`src/rtl/accel_loader_pkg.sv`:
```
// Shared types and address-map helpers for the ai_accel stream loader.
// The helpers derive the window geometry from the same parameters the accelerator uses.
package accel_loader_pkg;

    typedef enum logic [2:0] {
        S_IDLE,
        S_LOAD,
        S_WAIT,
        S_RADDR,
        S_RCAP,
        S_ROUT
    } state_t;

    // Bus words per N x N matrix.
    function automatic int calc_m(input int n, input int width);
        return (n * n) / width;
    endfunction

    // Address bytes covered by one bus word.
    function automatic int calc_step(input int bits, input int width);
        return (width * bits) / 8;
    endfunction

    // Base of the C window: directly after the A and B windows.
    function automatic int calc_c_off(input int offcet, input int n, input int bits,
                                      input int width);
        return offcet + 2 * calc_m(n, width) * calc_step(bits, width);
    endfunction

endpackage

```
`src/rtl/accel_loader.sv`:
```
// Streams A then B into the accelerator's write windows, waits for both stored
// flags, then reads the C window back out as a valid/ready stream.
//
// Handshakes: a word moves on the input port when in_valid && in_ready at a
// rising edge, and on the output port when out_valid && out_ready at a rising
// edge; out_valid never drops and out_data never changes until that happens.
module accel_loader
    import accel_loader_pkg::*;
#(
    parameter int                    BITS       = 8,
    parameter int                    N          = 8,
    parameter int                    WIDTH      = 4,
    parameter int                    ADDR_WIDTH = 10,
    parameter logic [ADDR_WIDTH-1:0] OFFCET     = 10'd128
) (
    input  logic                    clk,
    input  logic                    rst,
    input  logic                    in_valid,
    output logic                    in_ready,
    input  logic [WIDTH*BITS-1:0]   in_data,
    output logic                    out_valid,
    input  logic                    out_ready,
    output logic [WIDTH*BITS-1:0]   out_data,
    output logic                    done,
    output logic                    err,
    output logic [ADDR_WIDTH-1:0]   acc_addr,
    output logic                    acc_wr_en,
    output logic [WIDTH*BITS-1:0]   acc_wdata,
    input  logic [WIDTH*BITS-1:0]   acc_rdata,
    input  logic                    acc_a_stored,
    input  logic                    acc_b_stored,
    input  logic                    acc_c_show
);

    localparam int M     = calc_m(N, WIDTH);
    localparam int STEP  = calc_step(BITS, WIDTH);
    localparam int C_OFF = calc_c_off(int'(OFFCET), N, BITS, WIDTH);
    localparam int DW    = WIDTH * BITS;
    localparam int IDX_W = $clog2(2 * M);

    localparam logic [ADDR_WIDTH-1:0] STEP_A    = ADDR_WIDTH'(STEP);
    localparam logic [ADDR_WIDTH-1:0] C_OFF_A   = ADDR_WIDTH'(C_OFF);
    localparam logic [IDX_W-1:0]      LAST_LOAD = IDX_W'(2 * M - 1);
    localparam logic [IDX_W-1:0]      LAST_C    = IDX_W'(M - 1);
    localparam logic [IDX_W-1:0]      IDX_ONE   = IDX_W'(1);

    // The last C address must fit in the address bus without wrapping.
    if (C_OFF + (M - 1) * STEP >= (1 << ADDR_WIDTH)) begin : g_addr_range_check
        $error("accel_loader: C window exceeds ADDR_WIDTH address space");
    end

    state_t                  state, state_d;
    logic [IDX_W-1:0]        idx, idx_d;
    logic [ADDR_WIDTH-1:0]   addr_d;
    logic [DW-1:0]           wdata_d, odata_d;
    logic                    wr_en_d, ovalid_d, done_d, err_d;

    assign in_ready = (state == S_LOAD);

    always_comb begin
        state_d  = state;
        idx_d    = idx;
        addr_d   = acc_addr;
        wdata_d  = acc_wdata;
        wr_en_d  = 1'b0;
        odata_d  = out_data;
        ovalid_d = out_valid;
        done_d   = 1'b0;
        err_d    = err;
        case (state)
            S_IDLE: begin
                state_d = S_LOAD;
                idx_d   = '0;
            end
            S_LOAD: begin
                if (in_valid) begin
                    addr_d  = OFFCET + ADDR_WIDTH'(idx) * STEP_A;
                    wdata_d = in_data;
                    wr_en_d = 1'b1;
                    if (idx == LAST_LOAD) begin
                        idx_d   = '0;
                        state_d = S_WAIT;
                    end else begin
                        idx_d = idx + IDX_ONE;
                    end
                end
            end
            S_WAIT: begin
                // The final B write is still in flight while acc_wr_en is high.
                if (acc_a_stored && acc_b_stored && !acc_wr_en) begin
                    state_d = S_RADDR;
                end
            end
            S_RADDR: begin
                addr_d  = C_OFF_A + ADDR_WIDTH'(idx) * STEP_A;
                state_d = S_RCAP;
            end
            S_RCAP: begin
                odata_d  = acc_rdata;
                ovalid_d = 1'b1;
                if (!acc_c_show) begin
                    err_d = 1'b1;
                end
                state_d = S_ROUT;
            end
            S_ROUT: begin
                if (out_ready) begin
                    ovalid_d = 1'b0;
                    if (idx == LAST_C) begin
                        done_d  = 1'b1;
                        idx_d   = '0;
                        state_d = S_LOAD;
                    end else begin
                        idx_d   = idx + IDX_ONE;
                        state_d = S_RADDR;
                    end
                end
            end
            default: begin
                state_d = S_IDLE;
            end
        endcase
    end

    always_ff @(posedge clk or posedge rst) begin
        if (rst) begin
            state     <= S_IDLE;
            idx       <= '0;
            acc_addr  <= '0;
            acc_wdata <= '0;
            acc_wr_en <= 1'b0;
            out_data  <= '0;
            out_valid <= 1'b0;
            done      <= 1'b0;
            err       <= 1'b0;
        end else begin
            state     <= state_d;
            idx       <= idx_d;
            acc_addr  <= addr_d;
            acc_wdata <= wdata_d;
            acc_wr_en <= wr_en_d;
            out_data  <= odata_d;
            out_valid <= ovalid_d;
            done      <= done_d;
            err       <= err_d;
        end
    end

endmodule

```
`config.mk`:
```
export PLATFORM = ihp-sg13g2
export DESIGN_NAME = accel_loader
export DESIGN_NICKNAME = d
export VERILOG_FILES = /design/src/rtl/accel_loader_pkg.sv /design/src/rtl/accel_loader.sv
export SDC_FILE = /design/constraint.sdc
export NUM_CORES = 1
export LEC_CHECK = 0
export ABC_AREA = 1
export BUFFER_PORTS_ARGS = -buffer_cell sg13g2_buf_4
export CAP_MARGIN = 20
export CORE_ASPECT_RATIO = 1.75
export CORE_MARGIN = 20
export CORE_UTILIZATION = 35
export DETAILED_ROUTE_END_ITERATION = 7
export MAX_ROUTING_LAYER = Metal4
export PLACE_DENSITY = 0.67
export SLEW_MARGIN = 5
export SYNTH_ARGS = -nofsm -noshare
export SYNTH_HDL_FRONTEND = slang
export SYNTH_SLANG_ARGS = --single-unit
```
`constraint.sdc`:
```
create_clock -name clk -period 3.5 [get_ports clk]
set_input_delay 0.175 -clock clk [delete_from_list [all_inputs] [get_ports clk]]
set_output_delay 0.175 -clock clk [all_outputs]
set_load 0.02 [all_outputs]
```
# Word level (Yosys, flattened, before mapping)

Cells that the tools add are included.
W data, S select, Z words.

Bits in latches: 0
Memories kept: 0
Word-level logic and storage cells: 57
Bits in registers: 86
Output and inout port bits: 79
ROM bits: 0
RAM bits: 0

Multiply operators: 0
Divide/modulo/power cells: 0
Add/subtract/negate cells: 3
Bitwise logic cells: 1
Multiplexer cells: 20
Reductions and logical operators: 13
Eq/ne operators: 11
Shift-type cells: 0
Order comparisons: 0

Operator list:

| kind                   | count |
|---|---|
| $mux W5                | 4 |
| $pmux W10 S2           | 1 |
| $pmux W3 S6            | 1 |
| $pmux W5 S3            | 1 |
| $mux W3                | 4 |
| $add A9 B7 Y10 const A | 1 |
| $mux W10               | 1 |
| $add A8 B7 Y9 const A  | 1 |
| $reduce_and A2 Y1      | 4 |
| $eq A3 B2 Y1 const B   | 2 |
| $eq A3 B3 Y1 const B   | 2 |
| $mux W1                | 6 |
| $ne A2 B2 Y1 const B   | 3 |
| $add A5 B1 Y5 const B  | 1 |
| $eq A5 B4 Y1 const B   | 1 |
| $eq A5 B5 Y1 const B   | 1 |
| $reduce_and A4 Y1      | 1 |
| $reduce_bool A2 Y1     | 2 |
| $eq A3 B1 Y1 const B   | 1 |
| $logic_not A3 Y1       | 1 |
| $reduce_and A3 Y1      | 1 |
| $reduce_bool A3 Y1     | 1 |
| $logic_and A1 B1 Y1    | 2 |
| $mux W2                | 1 |
| other kinds (4)        | 4 |

# Logic depth before layout (Yosys ltp)

Depth after elaboration: 4
Depth in mapped cells: 8
Mapped depth without buffers: 7

# Worst setup path before layout

OpenSTA, ideal clock, no wires.

Kind: flip-flop to flip-flop
From: register state[1]
To: register acc_addr[2]
Arrival time: 0.903 ns
Data required time: 3.378 ns
Clock period less this slack: 1.025 ns
Path buffers: 0
Setup slack: 2.475 ns
Cell stages (with the launch flop): 7
Cells stage by stage: dfrbpq_1 -> inv_4 -> nand2_2 -> nor2_2 -> nand2_2 -> nand2_2 -> mux2_1

Cells in the longest elaborated chain, start to end: 3

RTL lines:

| what                                                                       | line                | text |
|---|---|---|
| from (decl)                                                                | accel_loader.sv:52  | `state_t state, state_d;` |
| from (signal assigned)                                                     | accel_loader.sv:137 | `state <= state_d;` |
| $eq A3 B1 Y1 (*)                                                           | --                  |  |
| net in_ready                                                               | accel_loader.sv:19  | `output logic in_ready,` |
| $ne A2 B2 Y1 (no source line) / $reduce_bool A2 Y1 (equally long branches) | --                  |  |
| $reduce_and A2 Y1 (no source line)                                         | --                  |  |
| to (signal assigned)                                                       | accel_loader.sv:139 | `acc_addr <= addr_d;` |
| to (decl)                                                                  | accel_loader.sv:26  | `output logic [ADDR_WIDTH-1:0] acc_addr,` |

Mark *: on every way through the listed nets, which the timed path passes. The rest lies on a longest branch.
A chain may end at the register's enable or synchronous reset.

# Worst setup path after layout

From: register state[2]
To: register out_data[5]

Cells in the longest elaborated chain, start to end: 1

RTL lines:

| what                 | line                | text |
|---|---|---|
| $eq A3 B3 Y1         | accel_loader.sv:70  | `case (state)` |
| to (signal assigned) | accel_loader.sv:142 | `out_data <= odata_d;` |
| to (decl)            | accel_loader.sv:23  | `output logic [WIDTH*BITS-1:0] out_data,` |

No other way between the ends.

==> flow_summary.json <==
{
  "ys_seq_area_frac": 0.669,
  "nWellTaps": 0,
  "via_per_inst": 5.37,
  "area_delta_synth_final_pct": 48.6,
  "hold_class": "input pin to flip-flop",
  "final_max_slew_viol_count": 0,
  "synthSimpleGateAreaFrac": 0.0734,
  "max_slew_margin": 0.897,
  "setup_viol": 0,
  "worst-setup-path-type": "flip-flop to flip-flop",
  "tightest_slew_ns": 0.259,
  "clk_transition_reported_paths_ns": 0.03,
  "yosysWarningCount": 1,
  "synth_flop_cell": "dfrbpq_1",
  "synth_mux_area_frac": 0.200,
  "cts_buffer_depth": 2,
  "syn_area_um2": 6080,
  "timing.final.crit_period_ns": 1.53,
  "finalNonFillerCells": 430,
  "violations": "max-fanout violations",
  "post_drt_wl_per_cell_um": 31.8,
  "num_io_pins": 150,
  "synth_top_area_frac": 0.669,
  "via_count": 2309,
  "power.total_mw": 4.40,
  "core_area_um2": 16900,
  "postSynthAreaPerCell_um2": 25.2,
  "fin_tns_setup_ns": 0,
  "fin_crit_sh": 0.437,
  "cpMaxStageDelayCell": "dfrbpq_1",
  "grt_antenna_before_repair": 0,
  "rsz0062_at_grt": "no",
  "synth_area_leaders": "dfrbpq_1, mux2_1, nand2_1, buf_8, nand3_1",
  "grtUsageTotal": 0.0893,
  "tritoncts": "built",
  "cts_root_buffer": "buf_8",
  "multiInputGateArea_um2": 1770,
  "synth_comb_area_leader": "multiplexers",
  "worst_setup_path_start_kind": "flip-flop",
  "die_w_um": 140,
  "yosysTopAreaCell": "dfrbpq_1",
  "cp_common_cell": "buf_1",
  "fill_cells": 906,
  "synth_compound_area_frac": 0.0170,
  "grt_pass1_vias": 2508,
  "path_cells": "inv_1 > nor2_1 > nand2_1 > buf_1 > buf_1 > buf_1 > mux2_1",
  "hold_buffers": 0,
  "post-route-util": 0.535,
  "grt_pass1_wl_mm": 19.9,
  "fmax_ghz": 0.655,
  "critPathMaxStageDelay_ns": 0.23,
  "cap_violations": 0,
  "start_util": 0.360,
  "grt_overflow_total": 0,
  "first_pass_iters": 4,
  "synth_cell_type_count": 23,
  "cts-resized-gates": 0,
  "rows": 45,
  "finClkSkew_ns": 0.00377,
  "die-height_um": 214,
  "synth_seq_cells": 83,
  "status": "finished, violations left",
  "dpl.hpwl_mm": 11.4,
  "required_ns": 3.67,
  "antenna_left": 0,
  "layout-drive-gt1-share": 0.395,
  "synthTopCellsByCount": "dfrbpq_1, mux2_1, nand2_1",
  "die-area_um2": 29900,
  "numCtsBuffers": 17,
  "post_cts.repair.setup_buffers": 0,
  "synth_xor_area_frac": 0,
  "fanout_violations": 1,
  "arrival_ns": 1.70,
  "yosysMostFrequentCell": "dfrbpq_1",
  "grt_max_degree": 17,
  "antenna_cells": 0,
  "place.gp.congestion": 0.713,
  "p_leak_nw": 576,
  "end_kind": "flip-flop",
  "synthCells": 241,
  "reg2reg_setup_slack_ns": 1.97,
  "ff_latch_area_um2": 4070,
  "nets": 490,
  "ir_drop_mv": 7.01,
  "htree_levels": 4,
  "drc": 0,
  "p_per_area_nw_per_um2": 487,
  "drtIter0Drc": 128,
  "wl_mm": 13.7,
  "place.port_buffers": 146,
  "clock_latency_ns": 0.29,
  "cts.sinks": 83,
  "hold_viol_final": 0,
  "dp.cells": 400,
  "critPathMaxFanout": 8
}
## flip-flops by register name (all words and copies together) (netlist names)
| signal | count |
|---|---|
| acc_wr_en | 1 |
| out_data | 32 |
| state | 3 |
| acc_addr | 7 |
| err | 1 |
| out_valid | 1 |
| acc_wdata | 32 |
| idx | 5 |
| done | 1 |
## placed cells by master (no fill, tap or decap)
master    instances
tielo             3
a21o_1            1
nand3_1          10
or2_1             1
nand2_2           3
inv_1            26
buf_4           146
nor2_1           10
nand2b_1          3
mux2_2            2
nor3_1            4
a21oi_1           3
and2_1            1
o21ai_1           7
buf_1            22
mux2_1           65
dfrbpq_1         83
inv_4             1
nor2b_1           3
buf_8             1
buf_16           16
nor2_2            1
nand2_1          18
## final timing paths
| path | startpoint | end | cells past startpoint |
|---|---|---|---|
| setup / recovery | state[2] | out_data[5] | 7 |
| hold / removal | acc_c_show | err | 2 |
| setup reg to reg | state[2] | out_data[5] | 7 |
| hold reg to reg | err | err | 2 |
| max in group asynchronous | rst | out_data[14] | 5 |
| min in group asynchronous | rst | acc_wdata[23] | 2 |
## worst max-delay path, delay by kind of cell (launching register included)
family,cells,cell delay (ns)
multiplexers,1,0.18
AND/OR/NAND/NOR,2,0.28
flip-flops,1,0.23
buffers and inverters,4,0.71
## final cells by class
class | instances | share of cell area
clock buffer | 17 | 0.0829
clock inverter | 13 | 0.00783
inverter | 14 | 0.00903
multi-input combinational | 132 | 0.196
sequential | 83 | 0.450
tie | 3 | 0.00241
timing repair buffer | 168 | 0.252
## cell families after synthesis
logic type             after synthesis
AO/OA/AOI/OAI                       11
multiplexers                        67
flip-flops                          83
other                                1
AND/OR/NAND/NOR                     54
buffers and inverters               25
## layer usage
metal   routed length [um]  track usage
Metal5                   0            -
Metal2                7870        0.173
Metal4                  44            0
Metal3                5750       0.0932
## report_power, final
group          internal (mW)  switching (mW)  total, mW
sequential              1.89           0.176       2.07
combinational          0.744           0.594       1.34
clock                  0.694           0.302      0.997
total                   3.33            1.07       4.40
## metrics by stage
stage	setup slack, ns	hold slack [ns]	instance area [um^2]
after floorplan	1.68	0.257	6100
after global placement	2.06	0.274	8220
after detailed placement	1.97	0.277	8220
after CTS	1.97	0.0166	9040
after global routing	1.86	0.00751	9040
final	1.97	0.0333	9040
(Power assumes the default switching activity.)
